[config.mk]
export PLATFORM = ihp-sg13g2
export DESIGN_NAME = din_pacer
export DESIGN_NICKNAME = d
export VERILOG_FILES = /design/src/rtl/din_pacer.sv
export SDC_FILE = /design/constraint.sdc
export NUM_CORES = 1
export LEC_CHECK = 0
export ABC_CLOCK_PERIOD_IN_PS = 1410
export BUFFER_PORTS_ARGS = -buffer_cell sg13g2_buf_2
export CORE_MARGIN = 20
export CORE_UTILIZATION = 45
export CTS_CLUSTER_SIZE = 5
export DETAILED_ROUTE_END_ITERATION = 8
export HOLD_SLACK_MARGIN = 0.06
export PLACE_DENSITY = 0.62
export REMOVE_ABC_BUFFERS = 1
export SLEW_MARGIN = 5
export SYNTH_ARGS = -nofsm -noshare
export SYNTH_HDL_FRONTEND = slang
export SYNTH_SLANG_ARGS = --single-unit
[constraint.sdc]
create_clock -name clk -period 1.41 [get_ports clk]
set_input_delay 0.0705 -clock clk [delete_from_list [all_inputs] [get_ports clk]]
set_output_delay 0.0705 -clock clk [all_outputs]
set_load 0.01 [all_outputs]
[src/rtl/din_pacer.sv]
// Paced valid-only stream source: ready/valid words buffer in a FIFO and leave with cfg_gap idle cycles between them.
// Optional DIN_PACER_STAT_EN adds word_cnt/ovf_seen statistics ports.
module din_pacer #(
  parameter int DWIDTH    = 16,
  parameter int DEPTH     = 8,
  parameter int GAP_WIDTH = 8
) (
  input  logic                       clk,
  input  logic                       rst_n,
  input  logic                       up_valid,
  output logic                       up_ready,
  input  logic [DWIDTH-1:0]          up_data,
  input  logic                       cfg_en,
  input  logic [GAP_WIDTH-1:0]       cfg_gap,
  output logic                       din_valid,
  output logic [DWIDTH-1:0]          din_data,
  output logic [$clog2(DEPTH):0]     fifo_level,
  output logic                       busy
`ifdef DIN_PACER_STAT_EN
  ,output logic [31:0]               word_cnt,
  output logic                       ovf_seen
`endif
);
  localparam int AW = $clog2(DEPTH);
  localparam int LW = AW + 1;

  typedef enum logic [1:0] {IDLE, EMIT, GAP} state_t;

  state_t                state;
  logic [GAP_WIDTH-1:0]  gap_cnt;
  logic [DWIDTH-1:0]     mem [DEPTH];
  logic [AW-1:0]         wr_ptr, rd_ptr;
  logic                  push, pop, slot_free;

  assign up_ready = (fifo_level != LW'(DEPTH));
  assign push     = up_valid & up_ready;
  assign busy     = (state != IDLE) | (fifo_level != '0);

  // A pop is allowed only at a slot boundary: idle, a zero-gap emit, or the last gap cycle.
  always_comb begin
    slot_free = 1'b0;
    case (state)
      IDLE:    slot_free = 1'b1;
      EMIT:    slot_free = (cfg_gap == '0);
      GAP:     slot_free = (gap_cnt == '0);
      default: slot_free = 1'b0;
    endcase
  end
  assign pop = cfg_en & (fifo_level != '0) & slot_free;

  // Storage carries no reset; writes are dropped while rst_n is low.
  always_ff @(posedge clk) begin
    if (rst_n && push) mem[wr_ptr] <= up_data;
  end

  always_ff @(posedge clk) begin
    if (!rst_n) begin
      state      <= IDLE;
      gap_cnt    <= '0;
      wr_ptr     <= '0;
      rd_ptr     <= '0;
      fifo_level <= '0;
      din_valid  <= 1'b0;
      din_data   <= '0;
    end else begin
      if (push) wr_ptr <= wr_ptr + AW'(1);
      if (pop) begin
        rd_ptr   <= rd_ptr + AW'(1);
        din_data <= mem[rd_ptr];
      end
      fifo_level <= fifo_level + LW'(push) - LW'(pop);
      din_valid  <= pop;
      case (state)
        IDLE: if (pop) state <= EMIT;
        EMIT: begin
          if (cfg_gap == '0) begin
            state <= pop ? EMIT : IDLE;
          end else begin
            state   <= GAP;
            gap_cnt <= cfg_gap - GAP_WIDTH'(1);
          end
        end
        GAP: begin
          if (gap_cnt != '0) gap_cnt <= gap_cnt - GAP_WIDTH'(1);
          else               state   <= pop ? EMIT : IDLE;
        end
        default: state <= IDLE;
      endcase
    end
  end

`ifdef DIN_PACER_STAT_EN
  always_ff @(posedge clk) begin
    if (!rst_n) begin
      word_cnt <= '0;
      ovf_seen <= 1'b0;
    end else begin
      word_cnt <= word_cnt + 32'(din_valid);
      if (up_valid & ~up_ready) ovf_seen <= 1'b1;
    end
  end
`endif

endmodule

[ihp-sg13g2_excerpts/config.mk]
# Some lines of ihp-sg13g2/config.mk
# The design's config.mk overrides what is set with ?=.
export DONT_USE_CELLS += \
sg13g2_lgcp_1 \
sg13g2_sighold \
sg13g2_slgcp_1 \
sg13g2_dfrbp_2
export CORE_MARGIN ?= 17.5
export PLACE_DENSITY ?= 0.65
export MIN_ROUTING_LAYER    ?= Metal2
export MAX_ROUTING_LAYER    ?= Metal5
[ihp-sg13g2_excerpts/tech.lef]
# Some lines of ihp-sg13g2/lef/sg13g2_tech.lef
LAYER Metal1
  TYPE ROUTING ;
  DIRECTION HORIZONTAL ;
  PITCH 0.42 ;
  WIDTH 0.16 ;
END Metal1
LAYER Metal2
  TYPE ROUTING ;
  DIRECTION VERTICAL ;
  PITCH 0.48 ;
  WIDTH 0.20 ;
END Metal2
LAYER Metal3
  TYPE ROUTING ;
  DIRECTION HORIZONTAL ;
  PITCH 0.42 ;
  WIDTH 0.20 ;
END Metal3
LAYER Metal4
  TYPE ROUTING ;
  DIRECTION VERTICAL ;
  PITCH 0.48 ;
  WIDTH 0.20 ;
END Metal4
LAYER Metal5
  TYPE ROUTING ;
  DIRECTION HORIZONTAL ;
  PITCH 0.42 ;
  WIDTH 0.20 ;
END Metal5
# Some lines of ihp-sg13g2/lef/sg13g2_stdcell.lef
SITE CoreSite
  CLASS CORE ;
  SIZE 0.48 BY 3.78 ;
END CoreSite
[ihp-sg13g2_excerpts/setRC.tcl]
# Some lines of ihp-sg13g2/setRC.tcl
# Resistance in kohm and capacitance in pF, per um of wire. Final timing uses extracted values instead.
set_layer_rc -layer Metal2 -resistance 2.53519E-03 -capacitance 1.69121E-04
set_layer_rc -layer Metal3 -resistance 1.54329E-03 -capacitance 1.82832E-04
set_layer_rc -layer Metal4 -resistance 6.31424E-04 -capacitance 1.66454E-04
set_layer_rc -layer Metal5 -resistance 6.84051E-04 -capacitance 8.57431E-05
set_wire_rc -signal -resistance 2.07259E-03 -capacitance 1.73072E-04
set_wire_rc -clock -resistance 2.48603E-03 -capacitance 1.44812E-04
[ihp-sg13g2_excerpts/cells.lib]
/* An excerpt, not the whole library; the values are those that the flow read. It holds, for a
   selection of cell families, the type with the most instances after synthesis of the first run. It
   also covers part of the worst setup path after layout of the first run. Some of that path's arcs
   have their delay table, with only the index points near the path's slews and loads. Of an arc's
   conditions, only those that set its delay on the path are kept. The other tables are samples, cut
   to their first index points. Other cells, attributes and tables are omitted. */
/* ihp-sg13g2/lib/sg13g2_stdcell_typ_1p20V_25C.lib */
library (sg13g2_stdcell_typ_1p20V_25C) {
  delay_model : table_lookup;
  capacitive_load_unit (1,pf);
  leakage_power_unit : "1pW";
  time_unit : "1ns";
  voltage_unit : "1V";
  nom_temperature : 25;
  nom_voltage : 1.2;
  operating_conditions (sg13g2_stdcell_typ_1p20V_25C) {
    process : 1;
    temperature : 25;
    voltage : 1.2;
  }
  power_lut_template (POWER_7x7ds1) {
    variable_1 : input_transition_time;
    variable_2 : total_output_net_capacitance;
  }
  lu_table_template (TIMING_DELAY_7x7ds1) {
    variable_1 : input_net_transition;
    variable_2 : total_output_net_capacitance;
  }
  power_lut_template (passive_POWER_7x1ds1) {
    variable_1 : input_transition_time;
  }
  cell (sg13g2_a21oi_1) {
    area : 9.072;
    pin (Y) {
      direction : "output";
      function : "!((A1*A2)+B1)";
      timing () {
        related_pin : "A2";
        timing_sense : negative_unate;
        timing_type : combinational;
        cell_rise (TIMING_DELAY_7x7ds1) {
          index_1 ("0.0186, 0.0966");
          index_2 ("0.001, 0.0234");
          values ( \
            "0.0549455, 0.186451", \
            "0.0831245, 0.219637" \
          );
        }
      }
    }
    pin (A1) {
      direction : "input";
      capacitance : 0.00301392;
    }
    pin (A2) {
      direction : "input";
      capacitance : 0.00304949;
    }
    pin (B1) {
      direction : "input";
      capacitance : 0.00287829;
    }
  }
  cell (sg13g2_a221oi_1) {
    area : 14.5152;
    pin (Y) {
      direction : "output";
      function : "!((A1*A2)+(B1*B2)+C1)";
      timing () {
        related_pin : "A2";
        timing_sense : negative_unate;
        timing_type : combinational;
        when : "(A1 * B1 * !B2 * !C1)";
        cell_rise (TIMING_DELAY_7x7ds1) {
          index_1 ("0.0186, 0.0966, 0.174, 0.3294");
          index_2 ("0.001, 0.0234, 0.039");
          values ( \
            "0.118621, 0.318279, 0.455509", \
            "0.148888, 0.349803, 0.48724", \
            "0.16945, 0.373222, 0.510878", \
            "0.200227, 0.415539, 0.554807" \
          );
        }
      }
    }
    pin (A1) {
      direction : "input";
      capacitance : 0.00296655;
    }
    pin (A2) {
      direction : "input";
      capacitance : 0.00300247;
    }
    pin (B1) {
      direction : "input";
      capacitance : 0.00292453;
    }
    pin (B2) {
      direction : "input";
      capacitance : 0.00302059;
    }
    pin (C1) {
      direction : "input";
      capacitance : 0.0028559;
    }
  }
  cell (sg13g2_and2_1) {
    area : 9.072;
    cell_leakage_power : 137.61;
    pin (X) {
      direction : "output";
      function : "(A*B)";
    }
    pin (A) {
      direction : "input";
      capacitance : 0.00254256;
    }
    pin (B) {
      direction : "input";
      capacitance : 0.00253612;
    }
  }
  cell (sg13g2_buf_4) {
    area : 14.5152;
    pin (X) {
      direction : "output";
      function : "A";
      timing () {
        related_pin : "A";
        timing_sense : positive_unate;
        timing_type : combinational;
        cell_rise (TIMING_DELAY_7x7ds1) {
          index_1 ("0.174, 0.3294");
          index_2 ("0.001, 0.0936, 0.156");
          values ( \
            "0.142069, 0.221334, 0.264958", \
            "0.186016, 0.270647, 0.313167" \
          );
        }
      }
    }
    pin (A) {
      direction : "input";
      capacitance : 0.00370215;
    }
  }
  cell (sg13g2_dfrbpq_1) {
    area : 48.9888;
    cell_leakage_power : 510.516;
    pin (Q) {
      direction : "output";
      function : "IQ";
    }
    pin (CLK) {
      direction : "input";
      capacitance : 0.00276968;
      internal_power () {
        rise_power (passive_POWER_7x1ds1) {
          index_1 ("0.0186, 0.0966, 0.174");
          values ( \
            "0.0110468, 0.0106605, 0.0106869" \
          );
        }
      }
    }
    pin (D) {
      direction : "input";
      capacitance : 0.00141962;
    }
    pin (RESET_B) {
      direction : "input";
      capacitance : 0.00508666;
    }
    ff (IQ,IQN) {
      clear : "RESET_B'";
      clocked_on : "CLK";
      next_state : "D";
    }
  }
  cell (sg13g2_dfrbpq_2) {
    area : 50.8032;
    pin (Q) {
      direction : "output";
      function : "IQ";
      timing () {
        related_pin : "CLK";
        timing_sense : non_unate;
        timing_type : rising_edge;
        cell_fall (TIMING_DELAY_7x7ds1) {
          index_1 ("0.0186, 0.0966");
          index_2 ("0.001, 0.0468");
          values ( \
            "0.166796, 0.229169", \
            "0.204373, 0.266674" \
          );
        }
      }
    }
    pin (CLK) {
      direction : "input";
      capacitance : 0.00277906;
    }
    pin (D) {
      direction : "input";
      capacitance : 0.00142328;
    }
    pin (RESET_B) {
      direction : "input";
      capacitance : 0.00513072;
    }
    ff (IQ,IQN) {
      clear : "RESET_B'";
      clocked_on : "CLK";
      next_state : "D";
    }
  }
  cell (sg13g2_mux2_1) {
    area : 18.144;
    cell_leakage_power : 246.339;
    pin (X) {
      direction : "output";
      function : "(!S*A0)+(S*A1)";
      internal_power () {
        related_pin : "S";
        rise_power (POWER_7x7ds1) {
          index_1 ("0.0186, 0.0966, 0.174");
          index_2 ("0.001, 0.0234");
          values ( \
            "0.00907677, 0.00945737", \
            "0.00898543, 0.00934673", \
            "0.00895423, 0.00924473" \
          );
        }
      }
    }
    pin (A0) {
      direction : "input";
      capacitance : 0.00278055;
    }
    pin (A1) {
      direction : "input";
      capacitance : 0.00288461;
    }
    pin (S) {
      direction : "input";
      capacitance : 0.00505031;
    }
  }
  cell (sg13g2_nand3_1) {
    area : 9.072;
    pin (Y) {
      direction : "output";
      function : "!(A*B*C)";
      timing () {
        related_pin : "C";
        timing_sense : negative_unate;
        timing_type : combinational;
        cell_fall (TIMING_DELAY_7x7ds1) {
          index_1 ("0.0966, 0.174");
          index_2 ("0.001, 0.0234, 0.039");
          values ( \
            "0.0828929, 0.223763, 0.317191", \
            "0.099889, 0.250183, 0.344842" \
          );
        }
      }
    }
    pin (A) {
      direction : "input";
      capacitance : 0.00287977;
    }
    pin (B) {
      direction : "input";
      capacitance : 0.00300949;
    }
    pin (C) {
      direction : "input";
      capacitance : 0.00297917;
    }
  }
  cell (sg13g2_nor2_1) {
    area : 7.2576;
    cell_leakage_power : 82.9235;
    pin (Y) {
      direction : "output";
      function : "!(A+B)";
    }
    pin (A) {
      direction : "input";
      capacitance : 0.00304068;
    }
    pin (B) {
      direction : "input";
      capacitance : 0.00291906;
    }
  }
  cell (sg13g2_nor4_2) {
    area : 21.7728;
    pin (Y) {
      direction : "output";
      function : "!(A+B+C+D)";
      timing () {
        related_pin : "A";
        timing_sense : negative_unate;
        timing_type : combinational;
        cell_rise (TIMING_DELAY_7x7ds1) {
          index_1 ("0.0186, 0.0966, 0.174");
          index_2 ("0.001, 0.0468");
          values ( \
            "0.111204, 0.386114", \
            "0.13666, 0.41212", \
            "0.153314, 0.431654" \
          );
        }
      }
    }
    pin (A) {
      direction : "input";
      capacitance : 0.00575888;
    }
    pin (B) {
      direction : "input";
      capacitance : 0.00571716;
    }
    pin (C) {
      direction : "input";
      capacitance : 0.00567206;
    }
    pin (D) {
      direction : "input";
      capacitance : 0.00553397;
    }
  }
}
# Cells and area after synthesis of the first run, for the excerpt's cell types
# synth_cells_by_type
lib_cell,count,area_um2
dfrbpq_1,165,8083.2
mux2_1,132,2395.0
and2_1,40,362.9
nor2_1,35,254.0
a21oi_1,34,308.4
buf_4,11,159.7
nand3_1,9,81.6
nor4_2,4,87.1
a221oi_1,4,58.1
other types (28),213,3155.1
total,647,14945.1

# Cell delays on the worst setup path of the routed design of the first run
# Extracted parasitics: loads include the wires, and delays are computed at the effective capacitance, not at the whole load.
# layout_launch
kind,reg2reg
launch_clock_arrival_ns,0.3682
# layout_arcs
lib_cell,pins,edges,wire_delay_in_ns,in_slew_ns,load_cap_pF,cell_delay_ns,t_out_ns
dfrbpq_2,CLK to Q,rise to fall,0.0000,0.0246,0.0117,0.1842,0.5524
nor4_2,A to Y,fall to rise,0.0001,0.0314,0.0104,0.1717,0.7242
nand3_1,C to Y,rise to fall,0.0001,0.1455,0.0111,0.1596,0.8840
a221oi_1,A2 to Y,fall to rise,0.0001,0.1226,0.0099,0.2359,1.1200
buf_4,A to X,rise to rise,0.0001,0.1873,0.0569,0.1926,1.3127
buf_2,A to X,rise to rise,0.0022,0.0760,0.0111,0.0992,1.4141
nand3_1,B to Y,rise to fall,0.0001,0.0356,0.0035,0.0744,1.4886
a21oi_1,A2 to Y,fall to rise,0.0000,0.0682,0.0039,0.0905,1.5791
# layout_capture
t_arrival_ns,1.5791
required_time_ns,1.6487
slack_ns,0.0696

==> qor.txt, run 1 <==
Status: finished with violations
Failing checks: max-fanout violations
CP Class: flip-flop to flip-flop
Post-DR wirelength/cell: 27.5 um
Setup slack, reg-to-reg: 70 ps
Antenna Nets Post-Route: 0
Most common cell after layout, fill and taps aside: tiehi
Final setup fails: 0
Max Root-Sink Buffers: 3
Initial antenna violation count: 0
HP Start: cfg_gap[2]
Fraction of layout cells with a size suffix above 1: 0.147
Max FO, Critical Path: 7
Syn Std Cell Area: 0.0149 sq mm
Pin count of the biggest net entering global routing: 17
Synth warn: 1
Buffers on Ports: 50
Starting Density: 0.462
R2r endpoint: rd_ptr[2]
Reg2Reg Depth: 7
CP required: 1650 ps
Cell Pwr Density: 869 mW/mm^2
Most frequent cells in the layout: tiehi (165), dfrbpq_1 (162), mux2_1 (132), buf_2 (66), buf_1 (50)
Clock skew: 6.26 ps
Rel. slew slack: 0.882
CTS Buf Count: 49
Max-Cap Viols: 0
Max Slew Vio Count: 0
Hold Vio Cnt, Final: 0
Core Region: 0.0323 sq mm
Final wirelength: 26.0 mm
Critical path arrival: 1580 ps
Critical Path End Type: flip-flop
Final Core Density: 0.567
Worst Hold End: gap_cnt[2]
Tap cell count: 0
Post-route DRC: 0
Sinks on Clock Net: 165
Die width: 222 um
Gr usage total: 0.0723
Netlist cell types: 37
First-pass GRT wire length: 40.8 mm
Vias/cell: 5.80
Clock root buffer: buf_8
Sequential area share after synthesis: 0.541
Worst Setup Start Kind: flip-flop
Register bit total from synthesis: 165
Worst hold path type: primary input to flip-flop
Tmin final: 1340 ps
Placed inst area: 0.0163 sq mm
Total number of vias: 5,484
HPWL Detailed: 19.2 mm
CP Launch Point: gap_cnt[0]
Worst reg2reg path startpoint: gap_cnt[0]
GRT overflow: 0
Top-Level Pins: 51
Leak: 1010 nW
Area growth syn-to-layout: 22.7%
Fill cells: 1,641
Die area: 0.0494 sq mm
Max IR drop VDD: 11.4 mV
Worst-path clk slew: 20 ps
RD Place Congestion: 0.479
F_max: 746 MHz
Insertion delay to the later sink of the worst-skew pair: 370 ps
Nets: 971
Mean Syn Cell Area: 23.1 sq um
Initial DRC count: 248
Post-route cell area: 0.0183 sq mm
Antenna cells: 0
Pre-antenna DRT Iters: 4
Htree depth: 5
Final Cycle Share: 0.951
Worst hold path depth: 4
Die Span Y: 222 um
Max-fanout violation count: 1
RSZ-0062 raised after global routing: true
TritonCTS clock tree: done
Gate Count Post-Synth: 647
Vias in the first global route: 5,991
Worst-Margin Slew: 297 ps
# rows: 47
## routing by layer
layer   vias to the layer above  wire length (um)  GRT usage
Metal5                        -                 0          0
Metal4                        0               405          0
Metal3                       83             11600      0.116
Metal2                     2511             14100      0.179
Metal1                     2890                 -          -
## Yosys cell counts
cell	number	share of area
dfrbpq_1	165	0.54
mux2_1	132	0.16
and2_1	40	0.024
nor2_1	35	0.017
a21oi_1	34	0.021
mux4_1	32	0.082
buf_1	31	0.015
nor3_1	21	0.013
nand2_1	17	0.0083
o21ai_1	14	0.0085
buf_8	13	0.021
buf_4	11	0.011
inv_1	11	0.0040
a21o_1	10	0.0085
buf_2	10	0.0061
nand2b_1	9	0.0055
nand3_1	9	0.0055
nor2b_1	6	0.0036
and3_1	5	0.0042
a221oi_1	4	0.0039
nor4_2	4	0.0058
xnor2_1	4	0.0039
xor2_1	4	0.0039
a22oi_1	3	0.0022
nand4_1	3	0.0022
nor4_1	3	0.0022
or2_1	3	0.0018
or3_1	3	0.0025
a21oi_2	2	0.0019
buf_16	2	0.0061
and4_1	1	0.00097
nand3b_1	1	0.00085
nor2_2	1	0.00073
nor3_2	1	0.0011
or2_2	1	0.00073
or4_1	1	0.00097
tiehi	1	0.00049
## per-stage QoR
stage                     hold WS (ps)  cells  setup TNS [ps]  power, mW  setup slack (ps)
final                             71.4    946               0       15.9              69.6
after global routing              72.5    946            -169       16.5             -46.6
after CTS                         60.3    944               0       15.9              11.2
after detailed placement           305    865           -50.4       11.0             -20.5
after global placement             303    865               0       10.9              51.6
after floorplan                    157    744          -31440       10.2              -954
## sequential cells by signal, indices dropped and copies added, names as in the netlist
| signal | cells |
|---|---|
| mem | 128 |
| din_data | 16 |
| gap_cnt | 8 |
| fifo_level | 4 |
| rd_ptr | 3 |
| wr_ptr | 3 |
| state | 2 |
| din_valid | 1 |
## cells by family (layout without fill, tap and decap cells)
family / count (synthesis) / in the layout / synth area share
AOI/OAI and AO/OA: 67 / 67 / 0.0456
other: 1 / 165 / 0.000486
buffers and inverters: 78 / 213 / 0.0624
DFF: 165 / 165 / 0.541
xor gates and xnor gates: 8 / 8 / 0.00777
and+or+nand+nor: 164 / 164 / 0.101
muxes: 164 / 164 / 0.242
## area by class of cell
| cell class | count | area, sq um | share of cell area |
|---|---|---|---|
| clock buffers | 49 | 1500 | 0.0820 |
| clock inverters | 5 | 27.2 | 0.00148 |
| repair buffers | 148 | 1520 | 0.0830 |
| multi-input cells | 403 | 5940 | 0.324 |
| flip-flops and latches | 165 | 8090 | 0.441 |
| tie cells | 165 | 1200 | 0.0653 |
| inverters | 11 | 59.9 | 0.00326 |
## worst max-delay path by stage
stage | end | slack, ps | cells after the start
after global placement | din_data[1] | 50 | 7
after floorplan | rd_ptr[2] | -950 | 5
final | rd_ptr[2] | 70 | 7
after global routing | rd_ptr[2] | -50 | 7
after detailed placement | rd_ptr[1] | -20 | 7
after CTS | rd_ptr[1] | 10 | 7
## report_power, final
group / total [mW] / switching [mW] / internal, mW
clock network: 4.90 / 1.53 / 3.37
logic: 3.14 / 1.27 / 1.88
registers: 7.90 / 0.349 / 7.55
total: 15.9 / 3.14 / 12.8
## worst max-delay path, cell delays in order (launching register included)
cell and delay (ps):
dfrbpq_2 180, nor4_2 170, nand3_1 160, a221oi_1 240, buf_4 190, buf_2 100, nand3_1 70, a21oi_1 90
## what timing repair did
item | in CTS | in global routing
pin swaps | 3 | 4
endpoints found under the hold margin | 137 | 0
setup buffers | 2 | 2
resized for setup | 0 | 13
endpoints found under the setup margin | 11 | 32
hold buffers | 23 | 0
(Power assumes the default switching activity.)
==> run 2, diff against run 1 <==
--- a/config.mk
+++ b/config.mk
@@ -5,6 +5,7 @@
 export SDC_FILE = /design/constraint.sdc
 export NUM_CORES = 1
 export LEC_CHECK = 0
+export ABC_AREA = 1
 export ABC_CLOCK_PERIOD_IN_PS = 1410
 export BUFFER_PORTS_ARGS = -buffer_cell sg13g2_buf_2
 export CORE_MARGIN = 20
==> qor.txt, run 2 <==
Clock skew: 16.7 ps
Register bit total from synthesis: 165
Sinks on Clock Net: 165
Status: finished with violations
Antenna Nets Post-Route: 0
Max IR drop VDD: 13.9 mV
Insertion delay to the later sink of the worst-skew pair: 380 ps
Mean Syn Cell Area: 16.8 sq um
Worst-Margin Slew: 210 ps
Clock root buffer: buf_8
Worst-path clk slew: 20 ps
Top-Level Pins: 51
Pre-CTS setup slack: 57.6 ps
Netlist cell types: 31
Setup TNS: 0 ps
Final Power: 16.1 mW
Cell Pwr Density: 901 mW/mm^2
Metal4 WL: 624 um
WL Metal2: 13.6 mm
Synth warn: 1
CP Class: flip-flop to flip-flop
Initial DRC count: 256
Pre-antenna DRT Iters: 4
Final Cycle Share: 0.939
Max reg flops: 128
Clk network pwr share: 0.305
HP Start: cfg_gap[0]
Tap cell count: 0
Buffers on Ports: 50
Final wirelength: 26.0 mm
Worst Hold End: gap_cnt[0]
# rows: 45
Vias in the first global route: 6,589
Worst Setup Start Kind: flip-flop
Internal: 12.7 mW
Max-Cap Viols: 0
Post-route cell area: 0.0178 sq mm
Rel. slew slack: 0.916
Total number of vias: 6,300
F_max: 756 MHz
Top_reg_cell synth: dfrbpq_1
Critical path arrival: 1580 ps
First-pass GRT wire length: 41.3 mm
Worst hold path depth: 4
Most common cell in the netlist: dfrbpq_1
Synth top area share: 0.578
Starting Density: 0.468
Power share of the sequential group: 0.530
Sw Pwr: 3.44 mW
Sequential area share after synthesis: 0.578
RSZ-0062 raised after global routing: true
Final WS setup: 86.6 ps
CP required: 1670 ps
Failing checks: max-fanout violations
Gr usage total: 0.0750
Final Core Density: 0.597
Reg2Reg Depth: 12
Pin count of the biggest net entering global routing: 17
DR WL Metal3: 11.7 mm
Antenna cells: 0
R2r endpoint: fifo_level[2]
TritonCTS clock tree: done
Most frequent cells in the layout: tiehi (165), dfrbpq_1 (164), nand2_1 (160), o21ai_1 (157), buf_1 (71)
Core Region: 0.0299 sq mm
HPWL Detailed: 19.2 mm
Area growth syn-to-layout: 27.7%
Sw Share: 0.214
Worst reg2reg path startpoint: fifo_level[2]
Setup slack, reg-to-reg: 90 ps
Most common cell after layout, fill and taps aside: tiehi
Max Slew Vio Count: 0
Most flops, register: mem
Placed inst area: 0.0159 sq mm
Post-DR wirelength/cell: 22.3 um
Cell taking the most area after synthesis: dfrbpq_1
Post-route DRC: 0
Hold Vio Cnt, Final: 0
RD Place Congestion: 0.502
Largest cells by area after synthesis: dfrbpq_1 (58%), o21ai_1 (10%), nand2_1 (8.4%)
Max Root-Sink Buffers: 3
Worst hold path type: primary input to flip-flop
Nets: 1,191
Die width: 216 um
Initial antenna violation count: 0
Die area: 0.0468 sq mm
Biggest regs: mem x128, din_data x16, gap_cnt x8
Vias/cell: 5.40
Final setup fails: 0
Max-fanout violation count: 1
Tmin final: 1320 ps
Most instantiated cells after synthesis: dfrbpq_1 (165), nand2_1 (161), o21ai_1 (157)
Die Span Y: 216 um
Leak: 857 nW
GRT overflow: 0
Htree depth: 5
Gate Count Post-Synth: 832
Critical Path End Type: flip-flop
Syn Std Cell Area: 0.0140 sq mm
Comb power frac: 0.165
Fraction of layout cells with a size suffix above 1: 0.130
Max FO, Critical Path: 4
CTS Buf Count: 49
==> run 2: stage by stage <==
stage,hold slack (ps),std cells
final,75.8,1166
after global routing,82.0,1166
after CTS,65.1,1159
after detailed placement,248,1085
after global placement,241,1085
after floorplan,156,944
==> run 2: area by class of cell <==
cell class / count / area, sq um
clock inverters: 5 / 27.2
repair buffers: 168 / 1590
clock buffers: 49 / 1500
inverters: 60 / 337
fillers: 1583 / 12000
flip-flops and latches: 165 / 8080
multi-input cells: 554 / 5100
tie cells: 165 / 1200
==> run 2: worst max-delay path, cell delays in order (launching register included) <==
cell      delay (ps)
dfrbpq_1         180
nor2_2            80
nand3_1          150
nand2_2          100
buf_1             90
nand3_1          170
nand2_1           80
nand2_2           70
inv_1             50
nor2_2            40
nor2b_1           70
xnor2_1          100
nor2_1            40
==> run 2: per-layer routing <==
layer,share of wire,up-vias,GRT usage
Metal5,0,-,0
Metal4,0.024,0,0.0000934
Metal3,0.45,84,0.126
Metal2,0.52,2772,0.180
Metal1,-,3444,-
==> run 2: what timing repair did <==
item | 4_1_cts | 5_1_grt
pin swaps | 0 | 5
cloned | 0 | 0
resized for setup | 1 | 14
hold endpoints to repair | 129 | 0
hold buffers | 20 | 0
setup buffers | 0 | 7
endpoints found under the setup margin | 1 | 69
==> run 2: power groups by stage <==
stage                     Sequential (mW)  Combinational, mW  Clock [mW]
final                                8.53               2.65        4.91
after CTS                            8.53               2.65        4.97
after global placement               8.57               2.56           0
after global routing                 8.62               3.02        5.18
after detailed placement             8.58               2.60           0
after floorplan                      8.52               1.71           0
==> run 2: cell families (layout without fill, tap and decap cells) <==
logic type	after synthesis	after routing	synth area share
AND/OR/NAND/NOR	295	295	0.169
AO/OA/AOI/OAI	238	238	0.169
flip-flops	165	165	0.578
buffers and inverters	112	282	0.0575
multiplexers	15	15	0.0195
XOR/XNOR	6	6	0.00623
other	1	165	0.000519
==> run 2: worst max-delay path by stage <==
stage / from / endpoint / slack (ps) / cells after the start
final: fifo_level[2] / fifo_level[2] / 90 / 12
after CTS: fifo_level[0] / mem[6][4] / 8 / 11
after global routing: fifo_level[2] / fifo_level[2] / -30 / 12
after global placement: fifo_level[0] / mem[6][10] / 120 / 11
after floorplan: rd_ptr[0] / din_data[8] / -420 / 6
after detailed placement: fifo_level[0] / mem[6][10] / 60 / 11
==> run 3, diff against run 2 <==
--- a/config.mk
+++ b/config.mk
@@ -6,7 +6,7 @@
 export NUM_CORES = 1
 export LEC_CHECK = 0
 export ABC_AREA = 1
-export ABC_CLOCK_PERIOD_IN_PS = 1410
+export ABC_CLOCK_PERIOD_IN_PS = 1500
 export BUFFER_PORTS_ARGS = -buffer_cell sg13g2_buf_2
 export CORE_MARGIN = 20
 export CORE_UTILIZATION = 45
==> constraint.sdc (replaced) <==
create_clock -name clk -period 1.5 [get_ports clk]
set_input_delay 0.075 -clock clk [delete_from_list [all_inputs] [get_ports clk]]
set_output_delay 0.075 -clock clk [all_outputs]
set_load 0.01 [all_outputs]
==> qor.txt, run 3 (synthesis gave the netlist of run 2 again) <==
Post-route DRC: 0
Metal4 WL: 565 um
Antenna Nets Post-Route: 0
Final wirelength: 26.0 mm
Post-DR wirelength/cell: 22.2 um
Antenna cells: 0
Initial antenna violation count: 0
Clock root buffer: buf_8
Tap cell count: 0
Sinks on Clock Net: 165
Largest stage delay, worst path: 220 ps
Leak: 844 nW
Initial DRC count: 224
Pin count of the biggest net entering global routing: 17
Rel. slew slack: 0.907
Most frequent cells in the layout: tiehi (165), dfrbpq_1 (164), nand2_1 (159), o21ai_1 (157), buf_1 (70)
Cell Pwr Density: 843 mW/mm^2
Worst Setup Start Kind: flip-flop
CP Depth: 13
Max Slew Vio Count: 0
Most common cell after layout, fill and taps aside: tiehi
WL Metal2: 13.6 mm
Vias in the first global route: 6,553
Max-fanout violation count: 1
Most flops, register: mem
Placed inst area: 0.0159 sq mm
Worst path cell trace: inv_2, nand3_1, nand2_2, nor2_2, inv_1, nor2_2, inv_1, nor2b_2, nand2_2, buf_4, buf_1, buf_1, o21ai_1
TritonCTS clock tree: done
Top-Level Pins: 51
Fill cells: 1,614
WP buf/inv: 6
Final Core Density: 0.602
DR WL Metal3: 11.8 mm
Worst-path clk slew: 30 ps
Worst reg2reg path startpoint: fifo_level[0]
Biggest regs: mem x128, din_data x16, gap_cnt x8
Max Root-Sink Buffers: 3
First-pass GRT wire length: 41.2 mm
Slowest CP cell: dfrbpq_1
Worst-Margin Slew: 234 ps
Setup TNS: 0 ps
Core Region: 0.0299 sq mm
HP Start: cfg_gap[4]
F_max: 726 MHz
Max FO, Critical Path: 5
Tmin final: 1380 ps
Post-route cell area: 0.0180 sq mm
Worst hold path type: primary input to flip-flop
Area growth syn-to-layout: 28.6%
Layout Cells excl Fill: 1,172
Fraction of layout cells with a size suffix above 1: 0.135
Critical Path End Type: flip-flop
Max reg flops: 128
Worst hold path depth: 5
GRT overflow: 0
CP required: 1740 ps
Vias/cell: 5.36
Die area: 0.0468 sq mm
Hold Vio Cnt, Final: 0
Final Cycle Share: 0.918
Die Span Y: 216 um
# rows: 45
WHS: 84.4 ps
Gr usage total: 0.0752
Status: finished with violations
Nets: 1,197
R2r endpoint: mem[2][12]
RD Place Congestion: 0.509
Total number of vias: 6,283
Pre-antenna DRT Iters: 5
Worst Hold End: gap_cnt[4]
Crit path max-delay family: simple AND/OR/NAND/NOR gates
Insertion delay to the later sink of the worst-skew pair: 370 ps
Buffers on Ports: 50
Max IR drop VDD: 16.2 mV
Starting Density: 0.468
CP Class: flip-flop to flip-flop
CTS Buf Count: 49
Max-Cap Viols: 0
Critical path arrival: 1610 ps
Htree depth: 5
Failing checks: max-fanout violations
Reg2Reg Depth: 13
Clock skew: 4.34 ps
Final setup fails: 0
Setup slack, reg-to-reg: 120 ps
Placed Cells: 1,085
HPWL Detailed: 19.2 mm
Die width: 216 um
==> run 3: cell types whose count changed in the layout (fill, tap and decap cells not counted), sizes merged <==
cell / change
dlygate4sd3: +1
buf: +5
==> run 3: cell type report <==
class	count	area, sq um	share of cell area
sequential	165	8080	0.450
timing repair buffer	174	1720	0.0958
clock buffer	49	1500	0.0837
clock inverter	5	27.2	0.00151
tie	165	1200	0.0666
multi-input combinational	554	5100	0.284
inverter	60	336	0.0187
==> run 3: worst max-delay path by stage <==
stage / startpoint / end / slack, ps
floorplan: rd_ptr[0] / din_data[8] / -330
global placement: gap_cnt[3] / din_data[3] / 110
detailed placement: gap_cnt[3] / din_data[3] / 70
CTS: fifo_level[2] / mem[4][11] / 50
global route: fifo_level[0] / mem[2][12] / -30
finish: fifo_level[0] / mem[2][12] / 120
==> run 3: metrics by stage <==
step,setup slack [ps],power [mW]
2_1_floorplan,-326,9.62
3_3_place_gp,112,10.5
3_5_place_dp,73.2,10.5
4_1_cts,53.0,15.2
5_1_grt,-33.5,15.9
6_report,123,15.1
==> run 3: repair_timing <==
item,4_1_cts,5_1_grt
setup buffers,0,12
endpoints found under the setup margin,0,74
endpoints found under the hold margin,133,0
gates resized for setup,0,16
hold buffers,21,0
==> run 3: power by group <==
part | internal, mW | switching (mW) | total (mW)
combinational | 1.14 | 1.37 | 2.51
clock | 3.17 | 1.45 | 4.62
sequential | 7.60 | 0.418 | 8.02
total | 11.9 | 3.24 | 15.1
==> run 3: metal layers <==
metal | global-route usage | vias up | part of all wire
Metal5 | 0 | - | 0
Metal3 | 0.124 | 82 | 0.45
Metal2 | 0.182 | 2747 | 0.52
Metal4 | 0 | 0 | 0.022
Metal1 | - | 3454 | -
==> run 3: worst min-delay path: stages <==
cell and delay [ps]:
buf_2 60, nand2b_1 70, o21ai_1 70, xnor2_1 100, a21oi_1 50
